<file path="src/rtl/pc_pkg.sv">
// Shared types and constants for the PC successor logic.
package pc_pkg;

    typedef enum logic [1:0] {BOOT, RUN, HALT} pc_state_e;

    localparam logic REDIR_BRANCH = 1'b0;
    localparam logic REDIR_JALR   = 1'b1;

    localparam logic [31:0] DEF_RESET_VECTOR = 32'h0100_0000;
    localparam logic [31:0] DEF_TRAP_VECTOR  = 32'h0100_0100;

    // 16-bit alignment only cares about bit 0; 32-bit alignment needs both low bits clear.
    function automatic logic is_misaligned(input logic [1:0] low_bits, input int ialign);
        return (ialign == 16) ? low_bits[0] : (|low_bits);
    endfunction

endpackage

</file>
<file path="src/rtl/pc_target_adder.sv">
// base + imm, wrapping mod 2^XLEN, with optional clearing of the LSB (JALR).
module pc_target_adder #(
    parameter int XLEN = 32
) (
    input  logic [XLEN-1:0] base,
    input  logic [XLEN-1:0] imm,
    input  logic            clr_lsb,
    output logic [XLEN-1:0] sum
);

    logic [XLEN-1:0] raw;

    assign raw = base + imm;
    assign sum = {raw[XLEN-1:1], raw[0] & ~clr_lsb};

endmodule

</file>
<file path="src/rtl/pc_next_unit.sv">
// Architectural PC register with fetch handshake, one-entry pending redirect and misalign trap.
module pc_next_unit
    import pc_pkg::*;
#(
    parameter int               XLEN         = 32,
    parameter logic [XLEN-1:0]  RESET_VECTOR = XLEN'(DEF_RESET_VECTOR),
    parameter logic [XLEN-1:0]  TRAP_VECTOR  = XLEN'(DEF_TRAP_VECTOR),
    parameter int               IALIGN       = 32
) (
    input  logic            clk,
    input  logic            rst_n,
    input  logic            stall_i,
    output logic            fetch_valid_o,
    input  logic            fetch_ready_i,
    input  logic            redir_valid_i,
    input  logic            redir_sel_i,
    input  logic [XLEN-1:0] redir_pc_i,
    input  logic [XLEN-1:0] imm_i,
    input  logic [XLEN-1:0] rs1_i,
    input  logic            trap_clr_i,
    output logic [XLEN-1:0] pc_o,
    output logic [XLEN-1:0] pc_plus4_o,
    output logic            misalign_o,
    output logic [XLEN-1:0] badaddr_o
);

    localparam logic [XLEN-1:0] FOUR = XLEN'(4);

    pc_state_e       state;
    logic            pend_valid;
    logic [XLEN-1:0] pend_tgt;

    logic [XLEN-1:0] br_sum;
    logic [XLEN-1:0] jalr_sum;
    logic [XLEN-1:0] live_tgt;
    logic [XLEN-1:0] next_tgt;
    logic            advance;
    logic            redir_taken;
    logic            tgt_misaligned;

    pc_target_adder #(.XLEN(XLEN)) u_br_add (
        .base    (redir_pc_i),
        .imm     (imm_i),
        .clr_lsb (1'b0),
        .sum     (br_sum)
    );

    pc_target_adder #(.XLEN(XLEN)) u_jalr_add (
        .base    (rs1_i),
        .imm     (imm_i),
        .clr_lsb (1'b1),
        .sum     (jalr_sum)
    );

    pc_target_adder #(.XLEN(XLEN)) u_seq_add (
        .base    (pc_o),
        .imm     (FOUR),
        .clr_lsb (1'b0),
        .sum     (pc_plus4_o)
    );

    assign live_tgt = (redir_sel_i == REDIR_JALR) ? jalr_sum : br_sum;
    assign advance  = (state == RUN) && fetch_valid_o && fetch_ready_i && !stall_i;

    // Live redirect beats the buffered one, which beats sequential fetch.
    assign redir_taken    = redir_valid_i || pend_valid;
    assign next_tgt       = redir_valid_i ? live_tgt : (pend_valid ? pend_tgt : pc_plus4_o);
    assign tgt_misaligned = redir_taken && is_misaligned(next_tgt[1:0], IALIGN);

    always_ff @(posedge clk or negedge rst_n) begin
        if (!rst_n) begin
            state         <= BOOT;
            pc_o          <= RESET_VECTOR;
            fetch_valid_o <= 1'b0;
            misalign_o    <= 1'b0;
            badaddr_o     <= '0;
            pend_valid    <= 1'b0;
            pend_tgt      <= '0;
        end else begin
            case (state)
                BOOT: begin
                    state         <= RUN;
                    fetch_valid_o <= 1'b1;
                    if (redir_valid_i) begin
                        pend_valid <= 1'b1;
                        pend_tgt   <= live_tgt;
                    end
                end
                RUN: begin
                    if (advance) begin
                        pend_valid <= 1'b0;
                        if (tgt_misaligned) begin
                            state         <= HALT;
                            fetch_valid_o <= 1'b0;
                            misalign_o    <= 1'b1;
                            badaddr_o     <= next_tgt;
                        end else begin
                            pc_o <= next_tgt;
                        end
                    end else if (redir_valid_i) begin
                        pend_valid <= 1'b1;
                        pend_tgt   <= live_tgt;
                    end
                end
                HALT: begin
                    if (trap_clr_i) begin
                        state         <= RUN;
                        fetch_valid_o <= 1'b1;
                        misalign_o    <= 1'b0;
                        pc_o          <= TRAP_VECTOR;
                    end
                end
                default: begin
                    state         <= BOOT;
                    fetch_valid_o <= 1'b0;
                end
            endcase
        end
    end

endmodule

</file>
<file path="config.mk">
export PLATFORM = ihp-sg13g2
export DESIGN_NAME = pc_next_unit
export DESIGN_NICKNAME = d
export VERILOG_FILES = /design/src/rtl/pc_pkg.sv /design/src/rtl/pc_target_adder.sv /design/src/rtl/pc_next_unit.sv
export SDC_FILE = /design/constraint.sdc
export NUM_CORES = 1
export LEC_CHECK = 0
export BUFFER_PORTS_ARGS = -buffer_cell sg13g2_buf_2
export CORE_ASPECT_RATIO = 1.2
export CORE_MARGIN = 30
export CORE_UTILIZATION = 42
export CTS_CLUSTER_SIZE = 4
export DETAILED_ROUTE_END_ITERATION = 16
export MAX_ROUTING_LAYER = Metal4
export SKIP_LAST_GASP = 1
export SLEW_MARGIN = 15
export SYNTH_ARGS = -nofsm -noshare
export SYNTH_HDL_FRONTEND = slang
export SYNTH_HIERARCHICAL = 1
export SYNTH_SLANG_ARGS = --single-unit
</file>
<file path="constraint.sdc">
create_clock -name clk -period 3.6 [get_ports clk]
set_input_delay 0.72 -clock clk [delete_from_list [all_inputs] [get_ports clk]]
set_output_delay 0.72 -clock clk [all_outputs]
set_load 0.02 [all_outputs]
</file>
After elaboration in Yosys (flattened, before gate mapping)
Index checks and enable logic that the tools add are counted.
Widths: inputs -> output; s select.
{"block": "classes", "addsub": 3, "eq_ne": 7, "n_mux": 25, "reduce_logical": 15}
{"cell": "$mux 32", "n": 8}
{"cell": "$pmux 32 s2", "n": 2}
{"cell": "$add 32x32->32", "n": 2}
{"cell": "$add 32x3->32 const B", "n": 1}
{"cell": "$ne 2x2->1 const B", "n": 5}
{"cell": "$mux 1", "n": 8}
{"cell": "$reduce_and 4->1", "n": 2}
{"cell": "$mux 2", "n": 3}
{"cell": "$pmux 2 s3", "n": 1}
{"cell": "$reduce_and 3->1", "n": 2}
{"cell": "$logic_and 1x1->1", "n": 4}
{"cell": "$pmux 1 s2", "n": 2}
{"cell": "$reduce_bool 2->1", "n": 2}
{"cell": "$pmux 1 s3", "n": 1}
{"cell": "$eq 2x1->1 const B", "n": 1}
{"cell": "$eq 2x2->1 const B", "n": 1}
{"cell": "$logic_not 2->1", "n": 1}
{"cell": "$reduce_and 2->1", "n": 1}
{"cell": "$reduce_or 2->1", "n": 1}
{"cell": "$logic_not 1->1", "n": 1}
{"cell": "$logic_or 1x1->1", "n": 1}
{"block": "word_totals", "ff_bits": 101, "input_bits": 103, "out_inout_bits": 98, "elab_cells": 57}

Depth between registers and ports, before layout
Gate-level depths: netlist of the first run.
{"block": "depth", "depth_word": 8, "mapped_depth": 17}

By module
The synthesis of the first run kept the hierarchy.
{"mod": "pc_next_unit", "n_inst": 1, "cells_each": 459, "area_per_inst_um2": 9278.8, "seq_area_each_um2": 4898.9}
{"mod": "pc_target_adder", "n_inst": 3, "cells_each": 293, "area_per_inst_um2": 3037.1, "seq_area_each_um2": 0.0}

Least setup slack after synthesis of the first run
OpenSTA, ideal clock, no wires.
{"block": "synth_timing", "kind": "in2reg", "start": "input redir_pc_i[9]", "end": "register pc_o[31]", "t_arrival_ns": 2.700, "required_ns": 3.478, "path_slack_ns": 0.778, "path_stages": 16, "n_path_buf": 0, "path_cell_list": "xnor2_1 > a221oi_1 > a221oi_1 > and4_1 > nand4_1 > nand4_1 > a21oi_1 > nor4_1 > nor4_1 > or4_1 > a21o_1 > and4_1 > nor2b_1 > a21oi_1 > a21oi_1 > mux2_1"}
{"block": "synth_between", "elab_chain_len": 6}
{"element": "start: declaration", "line": "pc_next_unit.sv:17", "rtl": "input logic [XLEN-1:0] redir_pc_i,"}
{"element": "$add 32x32->32", "line": "pc_target_adder.sv:13", "rtl": "assign raw = base + imm;"}
{"element": "named net br_sum[31]", "line": "pc_next_unit.sv:33", "rtl": "logic [XLEN-1:0] br_sum;"}
{"element": "$mux 32", "line": "pc_next_unit.sv:62", "rtl": "assign live_tgt = (redir_sel_i == REDIR_JALR) ? jalr_sum : br_sum;"}
{"element": "$mux 32", "line": "pc_next_unit.sv:67", "rtl": "assign next_tgt = redir_valid_i ? live_tgt : (pend_valid ? pend_tgt : pc_plus4_o);"}
{"element": "$mux 32", "line": "pc_next_unit.sv:92", "rtl": "if (tgt_misaligned) begin"}
{"element": "$mux 32", "line": "pc_next_unit.sv:90", "rtl": "if (advance) begin"}
{"element": "$pmux 32 s2", "line": "pc_next_unit.sv:80", "rtl": "case (state)"}
{"element": "end signal: assignment", "line": "pc_next_unit.sv:98", "rtl": "pc_o <= next_tgt;"}
{"element": "end: declaration", "line": "pc_next_unit.sv:21", "rtl": "output logic [XLEN-1:0] pc_o,"}
The timed path passes the listed nets, and every way through them passes these cells. The select of a mux whose other input is x is not followed.
A chain may end at the register's enable or synchronous reset.

Worst setup path after layout of the first run
{"block": "layout_timing", "start": "register pc_o[16]", "end": "output pc_plus4_o[31]"}
{"block": "layout_between", "elab_chain_len": 1}
{"element": "$add 32x3->32", "line": "pc_target_adder.sv:13"}
{"element": "end: declaration", "line": "pc_next_unit.sv:22", "rtl": "output logic [XLEN-1:0] pc_plus4_o,"}
Every way passes these cells.

==> results of run 1 <==
==> power by group <==
group | total [mW] | switching [mW] | internal (mW)
Sequential | 2.44 | 0.289 | 2.15
Combinational | 3.27 | 1.81 | 1.46
Clock | 1.01 | 0.331 | 0.675
==> area by class of cell <==
class,instances,area [sq um]
flip-flops and latches,100,4900
clock buffers,17,749
multi-input cells,1130,12700
clock inverters,12,65.3
repair buffers,305,2580
inverters,46,250
tie cells,140,1020
fillers,2627,21000
==> registers in the layout, summed over array words and instances (netlist names) <==
signal and flops:
pend_tgt 32, misalign_o 1, pc_o 32, pend_valid 1
state 2, badaddr_o 32
==> cells by family after synthesis <==
family,count (synthesis),synth area share (%)
simple gates,537,26.5
other cells,2,0.0789
xor+xnor,183,14.4
flops,100,26.6
mux,122,12.0
buf+inv,106,4.57
compound gates,288,15.7
==> placed cells by master, fill, tap and decap left out <==
master,instances
a21o_1,37
a21oi_1,107
a21oi_2,1
a221oi_1,19
a22oi_1,20
and2_1,79
and3_1,9
and4_1,7
buf_1,104
buf_16,16
buf_2,200
buf_4,1
buf_8,1
dfrbpq_1,100
inv_1,58
mux2_1,122
nand2_1,92
nand2b_1,23
nand3_1,65
nand3b_1,4
nand4_1,27
nor2_1,76
nor2b_1,43
nor3_1,22
nor4_1,35
nor4_2,4
o21ai_1,104
or2_1,33
or3_1,12
or4_1,6
tiehi,5
tielo,135
xnor2_1,120
xor2_1,63
==> through the flow <==
stage               TNS [ns]  setup slack [ns]  utilization, %
CTS                        0            0.0428            51.3
floorplan                  0             0.778               -
detailed placement         0             0.246            49.4
finish                     0             0.280            51.4
global route        -0.00399          -0.00399            51.4
global placement           0             0.324            49.4
==> metal layers <==
layer / track usage (%) / vias up / wire (um)
Metal5: - / - / 0
Metal4: 0.0822 / 0 / 1120
Metal3: 12.8 / 215 / 19900
Metal2: 19.6 / 4563 / 24400
Metal1: - / 5443 / -
==> final timing paths <==
path / from / to / slack [ns] / depth (start not counted)
max in group asynchronous: rst_n / badaddr_o[8]$_DFFE_PN0P_ / 2.15 / 4
min reg2reg: pend_tgt[29]$_DFFE_PN0P_ / pend_tgt[29]$_DFFE_PN0P_ / 0.28 / 2
min: pend_tgt[29]$_DFFE_PN0P_ / pend_tgt[29]$_DFFE_PN0P_ / 0.28 / 2
max: pc_o[16]$_DFFE_PN0P_ / pc_plus4_o[31] / 0.28 / 13
min in group asynchronous: rst_n / pc_o[23]$_DFFE_PN0P_ / 0.67 / 1
max reg2reg: pc_o[9]$_DFFE_PN0P_ / pc_o[19]$_DFFE_PN0P_ / 0.94 / 15
==> worst max-delay path: stages (launching register included) <==
cell and delay, ns:
dfrbpq_1 0.27, xor2_1 0.19, nand4_1 0.18, nand3b_1 0.20, o21ai_1 0.13, a21o_1 0.13
nand4_1 0.20, a21oi_2 0.13, nor4_1 0.11, nor4_1 0.17, or4_1 0.18, a21o_1 0.11
and4_1 0.18, buf_2 0.12
==> what timing repair did <==
action                     4_1_cts  5_1_grt
setup buffers                    0        4
resized for setup                0        2
setup endpoints to repair        0        4
==> run_results.csv, run 1 <==
group,metric,value,unit
sta,clock_skew,0.00852,ns
sta,fanout_violations,1,
detailed_routing,drt_pass1_iterations,5,
place,numPortBuffers,200,
critical_path,critPathMaxFanout,7,
run_status,violated_checks,"max-fanout violations",
sta,worst-slew-pin-transition,0.446,ns
place,place_area,21400,sq um
cts,clk_transition_reported_paths,0.03,ns
global_route,first_global_vias,10043,
logic_synthesis,avgSynthCellArea,13.7,sq um
sta,slew_headroom,82.2,%
die,floorplan.io_pins,201,
logic_synthesis,netlist.area_leader.share,26.6,%
logic_synthesis,synth-seq-area-share,26.6,%
logic_synthesis,post_synth_inst_count,1338,
logic_synthesis,ys_seq_elements,100,
critical_path,path_class,"flip-flop to primary output",
logic_synthesis,mappedNetlistArea,18400,sq um
global_route,grt_use_total,11.0,%
die,core-area,43200,sq um
detailed_routing,initial_drc_count,562,
die,row_count,60,
die,die_area,72600,sq um
pwr,power.leakage,1410,nW
global_route,grt_antenna_before_repair,0,
run,drv.max_cap_violation_count,0,
logic_synthesis,ys_top_cells_by_area,"dfrbpq_1, mux2_1, xnor2_1",
sta,timing.final.hold_violations,0,
cts,total_of_hold_buffers_inserted_after_clock_tree_synthesis,0,
sta,fin_worst_hold_slack,0.285,ns
cts,insertion_delay,0.30,ns
sta,period_share,92.2,%
detailed_routing,detail_route.wirelength,45400,um
logic_synthesis,yosysWarnings,6,
sta,setup_violations,0,
sta,maximum_achievable_frequency,301,MHz
cts,cts.htree.levels,4,
sta,report.final.slew_viol_count,0,
hold_path,hold_class,"flip-flop to flip-flop",
cts,cts.sinks,100,
detailed_routing,route.detailed.wl_per_inst,26.0,um
finish,drive_gt1_share,12.7,%
die,fp.dieW,251,um
place,detail_placement_hpwl,38700,um
finish,antenna-diode-count,0,
detailed_routing,ant_nets,0,
logic_synthesis,yosys.area.top_type,"dfrbpq_1",
cts,cts_buffer_depth,2,
cts,clock_tree_from_tritoncts,"done",
finish,instances_no_fill,1750,
detailed_routing,viasPerCell,5.84,
global_route,grt_pass1_wl,68000,um
die,die_h,289,um
critical_path,worst-endpoint-arrival,2.60,ns
sta,min_period,3.32,ns
die,initial_utilization,42.6,%
detailed_routing,drcViolationCount,0,
cts,cts_root_buffer,"buf_8",
global_route,grt_max_degree,17,
finish,stdcell_area,22200,sq um
logic_synthesis,synthMostInstantiatedCell,"mux2_1",
finish,synthToLayoutAreaGrowth,20.8,%
die,tapcell.inserted,0,
place,place.detailed.instances,1717,
pwr,post-layout-total-power,6.72,mW
logic_synthesis,synth_cell_types,32,
pwr,largest_voltage_drop_on_the_vdd_net,7.54,mV
logic_synthesis,synthFlopType,"dfrbpq_1",
critical_path,timing.critical_path.from_type,"flip-flop",
detailed_routing,detailroute.via_count,10221,
logic_synthesis,post_synth_most_frequent_cells,"mux2_1, xnor2_1, a21oi_1",
place,place.gp.congestion,0.655,
finish,layout.nets,1843,
global_route,grt_overflow_total,0,
cts,tritoncts.num_buffers,17,
pwr,powerDensity,302,nW/um^2
critical_path,critPathRequiredTime,2.88,ns
critical_path,kind_of_end_point_of_the_critical_path,"primary output",
run_status,status,"finished with violations",
No activity file was read; power rests on OpenSTA's default activity.
==> inputs of run 2 (changes only) <==
- HOLD_SLACK_MARGIN: unset -> 0.06
- clock period: 3.6 -> 3.01 ns (I/O delays scaled with it)
==> run_results.csv, run 2 (synthesis results as in run 1) <==
group,metric,value,unit
critical_path,regToRegSetupSlack,0.56,ns
sta,timing.final.hold_violations,0,
sta,report.final.slew_viol_count,0,
critical_path,worstSetupStartpoint,"pc_o[16]$_DFFE_PN0P_",
die,row_count,60,
die,die_area,72600,sq um
cts,clock_tree_from_tritoncts,"done",
finish,drive_gt1_share,13.7,%
critical_path,timing.critical_path.from_type,"flip-flop",
critical_path,cp_num_buf_inv,2,
critical_path,worst-endpoint-arrival,2.26,ns
sta,slew_headroom,82.6,%
sta,finalSetupTns,0,ns
critical_path,largest_incremental_delay_on_the_critical_path,0.19,ns
cts,insertion_delay,0.30,ns
run_status,violated_checks,"max-fanout violations",
hold_path,min_delay_worst_endpoint,"pend_tgt[31]$_DFFE_PN0P_",
sta,fanout_violations,1,
finish,final_core_utilization,54.0,%
die,core-area,43200,sq um
detailed_routing,route.detailed.wl_per_inst,24.8,um
critical_path,crit-reg2reg-capture,"badaddr_o[29]$_DFFE_PN0P_",
pwr,powerDensity,354,nW/um^2
die,floorplan.io_pins,201,
place,numPortBuffers,200,
cts,cts.htree.levels,4,
finish,mostFrequentLayoutCell,"buf_1",
detailed_routing,detail_route.wirelength,46400,um
finish,antenna-diode-count,0,
hold_path,hold_class,"flip-flop to flip-flop",
run,drv.max_cap_violation_count,0,
die,tapcell.inserted,0,
global_route,first_global_vias,10568,
critical_path,critPathRequiredTime,2.41,ns
sta,period_share,95.1,%
place,place.gp.congestion,0.660,
cts,cts_buffer_depth,2,
detailed_routing,drt_pass1_iterations,4,
sta,maximum_achievable_frequency,349,MHz
cts,clk_transition_reported_paths,0.03,ns
critical_path,timing.critical_path.depth,14,
detailed_routing,viasPerCell,5.64,
global_route,grt_max_degree,17,
critical_path,r2r-start,"pc_o[16]$_DFFE_PN0P_",
critical_path,crit_slowest_cell,"and4_2",
critical_path,critPathMaxFanout,3,
cts,cts_root_buffer,"buf_8",
critical_path,kind_of_end_point_of_the_critical_path,"primary output",
detailed_routing,detailroute.via_count,10575,
die,fp.dieW,251,um
place,detail_placement_hpwl,39600,um
finish,synthToLayoutAreaGrowth,26.9,%
finish,regs_by_ff_count,"badaddr_o (32), pc_o (32), pend_tgt (32)",
critical_path,worstRegToRegCells,19,
run_status,status,"finished with violations",
die,initial_utilization,42.6,%
die,die_h,289,um
hold_path,worst_hold_path.num_cells,2,
critical_path,path_class,"flip-flop to primary output",
detailed_routing,drcViolationCount,0,
detailed_routing,initial_drc_count,440,
critical_path,cp_cell_sequence,"xor2_1 > nand4_1 > nand3b_1 > o21ai_1 > a21o_1 > nand4_1 > buf_4 > a21oi_2 > nor4_2 > nor4_2 > or4_1 > a21o_1 > and4_2 > buf_8",
pwr,largest_voltage_drop_on_the_vdd_net,7.18,mV
cts,tritoncts.num_buffers,17,
pwr,power.leakage,1360,nW
finish,layout.cells.most_common_list,"buf_1, buf_2, tielo, mux2_1, xnor2_1",
global_route,grt_pass1_wl,69800,um
detailed_routing,ant_nets,0,
global_route,grt_antenna_before_repair,0,
finish,layout.nets,1968,
sta,setup_violations,0,
global_route,grt_use_total,11.3,%
sta,clock_skew,0.0112,ns
sta,worst-slew-pin-transition,0.436,ns
global_route,grt_overflow_total,0,
sta,rsz0062_at_grt,"yes",
critical_path,cpLargestDelayFamily,"simple AND/OR/NAND/NOR gates",
cts,cts.sinks,100,
sta,fin_worst_hold_slack,0.283,ns
hold_path,worst_hold_startpoint,"pend_tgt[31]$_DFFE_PN0P_",
sta,min_period,2.86,ns
cts,total_of_hold_buffers_inserted_after_clock_tree_synthesis,0,
==> run 2: changes by cell type in the layout (fill, tap and decap cells not counted), moves of 6 or more <==
cell and delta:
buf_4 +8, buf_1 +109, nor4_1 -6, nor4_2 +6, buf_2 +6
==> run 2: final cells by class <==
cell class | instances | area, sq um
inverter | 46 | 250
tie | 140 | 1020
clock buffer | 17 | 749
fill | 2573 | 19900
multi-input combinational | 1130 | 12800
timing repair buffer | 430 | 3590
sequential | 100 | 4900
clock inverter | 12 | 65.3
==> run 2: worst max path at each step <==
stage,to,slack [ns]
after floorplan,pc_o[31]$_DFFE_PN0P_,0.31
after global placement,pc_o[31]$_DFFE_PN0P_,-0.14
after detailed placement,pc_o[31]$_DFFE_PN0P_,-0.21
after CTS,pc_plus4_o[31],-0.02
after global routing,pc_plus4_o[31],-0.02
final,pc_plus4_o[31],0.15
==> run 2: report_power, final <==
group / internal [mW] / switching (mW)
clock network: 0.807 / 0.405
logic: 1.90 / 2.27
registers: 2.57 / 0.318
==> run 2: worst min-delay path: cells and delay by family, from the launching register on <==
| kind | cells | cell delay (ns) |
|---|---|---|
| DFF | 1 | 0.17 |
| and+or+nand+nor | 1 | 0.04 |
| AOI/OAI and AO/OA | 1 | 0.04 |
==> run 2: layer usage <==
layer	vias to the layer above	track usage (%)	wire length [um]
Metal1	5702	-	-
Metal2	4729	20.3	25400
Metal3	144	12.9	20100
Metal4	0	0.153	939
Metal5	-	-	0
==> run 2: repair_timing <==
action	4_1_cts	5_1_grt
pin swaps	4	20
setup buffers	4	20
setup endpoints to repair	6	16
gates resized for setup	5	15
==> run 2: through the flow <==
stage               cells  total power, mW  cell area [sq um]  setup WS [ns]
CTS                  1855             8.22              23100        -0.0204
finish               1875             8.27              23300          0.148
global route         1875             8.80              23300        -0.0163
floorplan            1476             5.40              19400          0.306
detailed placement   1822             6.95              22200         -0.208
global placement     1822             6.89              22200         -0.140
==> inputs of run 3 (changes only) <==
- clock period: 3.01 -> 3.1 ns (I/O delays scaled with it)
==> run_results.csv, run 3 (synthesis results as in run 1) <==
group,metric,value,unit
run_status,status,"finished with violations",
run_status,violated_checks,"max-fanout violations",
detailed_routing,metal4RoutedLength,1540,um
die,fp.dieW,251,um
die,die_area,72600,sq um
finish,regs_by_ff_count,"badaddr_o (32), pc_o (32), pend_tgt (32)",
finish,drive_gt1_share,13.5,%
detailed_routing,viasPerCell,5.72,
critical_path,worstRegToRegCells,17,
pwr,cellInternalPower,5.07,mW
cts,clk_transition_reported_paths,0.03,ns
critical_path,timing.critical_path.from_type,"flip-flop",
detailed_routing,ant_nets,0,
pwr,clkPwrFrac,14.8,%
cts,cts_root_buffer,"buf_8",
finish,final_core_utilization,52.9,%
finish,synthToLayoutAreaGrowth,24.3,%
critical_path,critPathMaxFanout,3,
sta,setup_violations,0,
detailed_routing,drcViolationCount,0,
finish,antenna-diode-count,0,
pwr,combPwrFrac,49.9,%
detailed_routing,metal2_wire_length,24700,um
cts,insertion_delay,0.31,ns
global_route,grt_max_degree,17,
die,die_h,289,um
detailed_routing,dr_wl_metal3,19600,um
sta,rsz0062_at_grt,"yes",
hold_path,worst_hold_path.num_cells,2,
place,place.gp.congestion,0.663,
global_route,grt_pass1_wl,68800,um
sta,worst-slew-pin-transition,0.439,ns
pwr,power.sequential.fraction,35.4,%
place,detail_placement_hpwl,39200,um
die,floorplan.io_pins,201,
pwr,power.leakage,1380,nW
critical_path,regToRegSetupSlack,0.62,ns
global_route,grt_antenna_before_repair,0,
finish,instances_no_fill,1823,
detailed_routing,detail_route.wirelength,45800,um
hold_path,worst_hold_startpoint,"pend_tgt[25]$_DFFE_PN0P_",
critical_path,kind_of_end_point_of_the_critical_path,"primary output",
die,core-area,43200,sq um
cts,cts.sinks,100,
critical_path,worst-endpoint-arrival,2.33,ns
sta,slew_headroom,82.5,%
hold_path,min_delay_worst_endpoint,"pend_tgt[25]$_DFFE_PN0P_",
critical_path,crit-reg2reg-capture,"pc_o[19]$_DFFE_PN0P_",
die,tapcell.inserted,0,
finish,mostFrequentLayoutCell,"buf_2",
pwr,powerDensity,347,nW/um^2
pwr,switching_power,2.85,mW
cts,cts_buffer_depth,2,
sta,period_share,95.1,%
critical_path,path_class,"flip-flop to primary output",
pwr,p_sw_share,36.0,%
detailed_routing,drt_pass1_iterations,5,
global_route,grt_overflow_total,0,
sta,report.final.slew_viol_count,0,
sta,maximum_achievable_frequency,339,MHz
run,drv.max_cap_violation_count,0,
finish,layout.cells.most_common_list,"buf_2, buf_1, tielo, mux2_1, xnor2_1",
detailed_routing,detailroute.via_count,10427,
cts,tritoncts.num_buffers,17,
place,numPortBuffers,200,
critical_path,critPathRequiredTime,2.48,ns
detailed_routing,maxUsedRoutingLayer,"Metal4",
hold_path,hold_class,"flip-flop to flip-flop",
global_route,first_global_vias,10306,
global_route,grt_use_total,11.1,%
die,row_count,60,
detailed_routing,route.detailed.wl_per_inst,25.1,um
detailed_routing,initial_drc_count,485,
pwr,largest_voltage_drop_on_the_vdd_net,15.2,mV
die,initial_utilization,42.6,%
cts,clock_tree_from_tritoncts,"done",
cts,cts.htree.levels,4,
sta,fanout_violations,1,
sta,min_period,2.95,ns
finish,layout.nets,1916,
place,place.detailed.instances,1781,
critical_path,r2r-start,"pc_o[2]$_DFFE_PN0P_",
sta,timing.final.hold_violations,0,
sta,clock_skew,0.0173,ns
finish,layout.filler_cells,2587,
==> run 3: final cells by class <==
| type | count | area (sq um) | share of cell area, % |
|---|---|---|---|
| flip-flops and latches | 100 | 4900 | 21.4 |
| clock buffers | 17 | 749 | 3.28 |
| clock inverters | 12 | 65.3 | 0.286 |
| repair buffers | 378 | 3180 | 13.9 |
| inverters | 46 | 250 | 1.10 |
| multi-input cells | 1130 | 12700 | 55.6 |
| tie cells | 140 | 1020 | 4.44 |
==> run 3: metal layers <==
layer   vias to the layer above  GRT usage, %
Metal2                     4570          20.0
Metal4                        0         0.235
Metal1                     5600             -
Metal5                        -             -
Metal3                      257          12.8
==> run 3: worst max-delay path: stages (launching register included) <==
cell	delay, ns
dfrbpq_1	0.18
xor2_1	0.15
nand4_1	0.17
nand3b_1	0.18
o21ai_1	0.12
a21o_1	0.12
nand4_1	0.12
buf_4	0.11
a21oi_2	0.10
nor4_2	0.10
nor4_2	0.16
or4_1	0.16
a21o_1	0.09
and4_1	0.17
buf_8	0.09
==> run 3: how the worst max path moves through the flow <==
stage	from	to	slack, ns	cells after the start
floorplan	redir_pc_i[9]	pc_o[31]$_DFFE_PN0P_	0.38	16
finish	pc_o[17]$_DFFE_PN0P_	pc_plus4_o[31]	0.15	14
global placement	redir_pc_i[9]	pc_o[31]$_DFFE_PN0P_	-0.09	19
CTS	pc_o[18]$_DFFE_PN0P_	pc_plus4_o[31]	0.006	14
global route	pc_o[18]$_DFFE_PN0P_	pc_plus4_o[31]	-0.04	14
detailed placement	imm_i[9]	pc_o[31]$_DFFE_PN0P_	-0.13	19
==> run 3: what timing repair did <==
item	4_1_cts	5_1_grt
endpoints found under the setup margin	4	8
pin swaps	3	13
hold buffers	0	0
gates resized for setup	0	11
setup buffers	5	8
==> run 3: through the flow <==
step / setup TNS, ns / setup slack (ns) / hold slack [ns] / total power, mW / area [sq um]
floorplan: 0 / 0.378 / 0.263 / 5.24 / 19400
global placement: -0.339 / -0.0900 / 0.273 / 6.67 / 21900
detailed placement: -0.702 / -0.128 / 0.276 / 6.72 / 21900
CTS: 0 / 0.00579 / 0.284 / 7.93 / 22700
global route: -0.0750 / -0.0430 / 0.305 / 8.46 / 22900
finish: 0 / 0.152 / 0.285 / 7.93 / 22900
==> run 3: power by group through the flow <==
stage	logic (mW)	registers [mW]	clock network, mW
floorplan	2.28	2.96	0
CTS	3.93	2.82	1.18
global route	4.35	2.87	1.24
finish	3.95	2.81	1.17
global placement	3.85	2.82	0
detailed placement	3.89	2.83	0
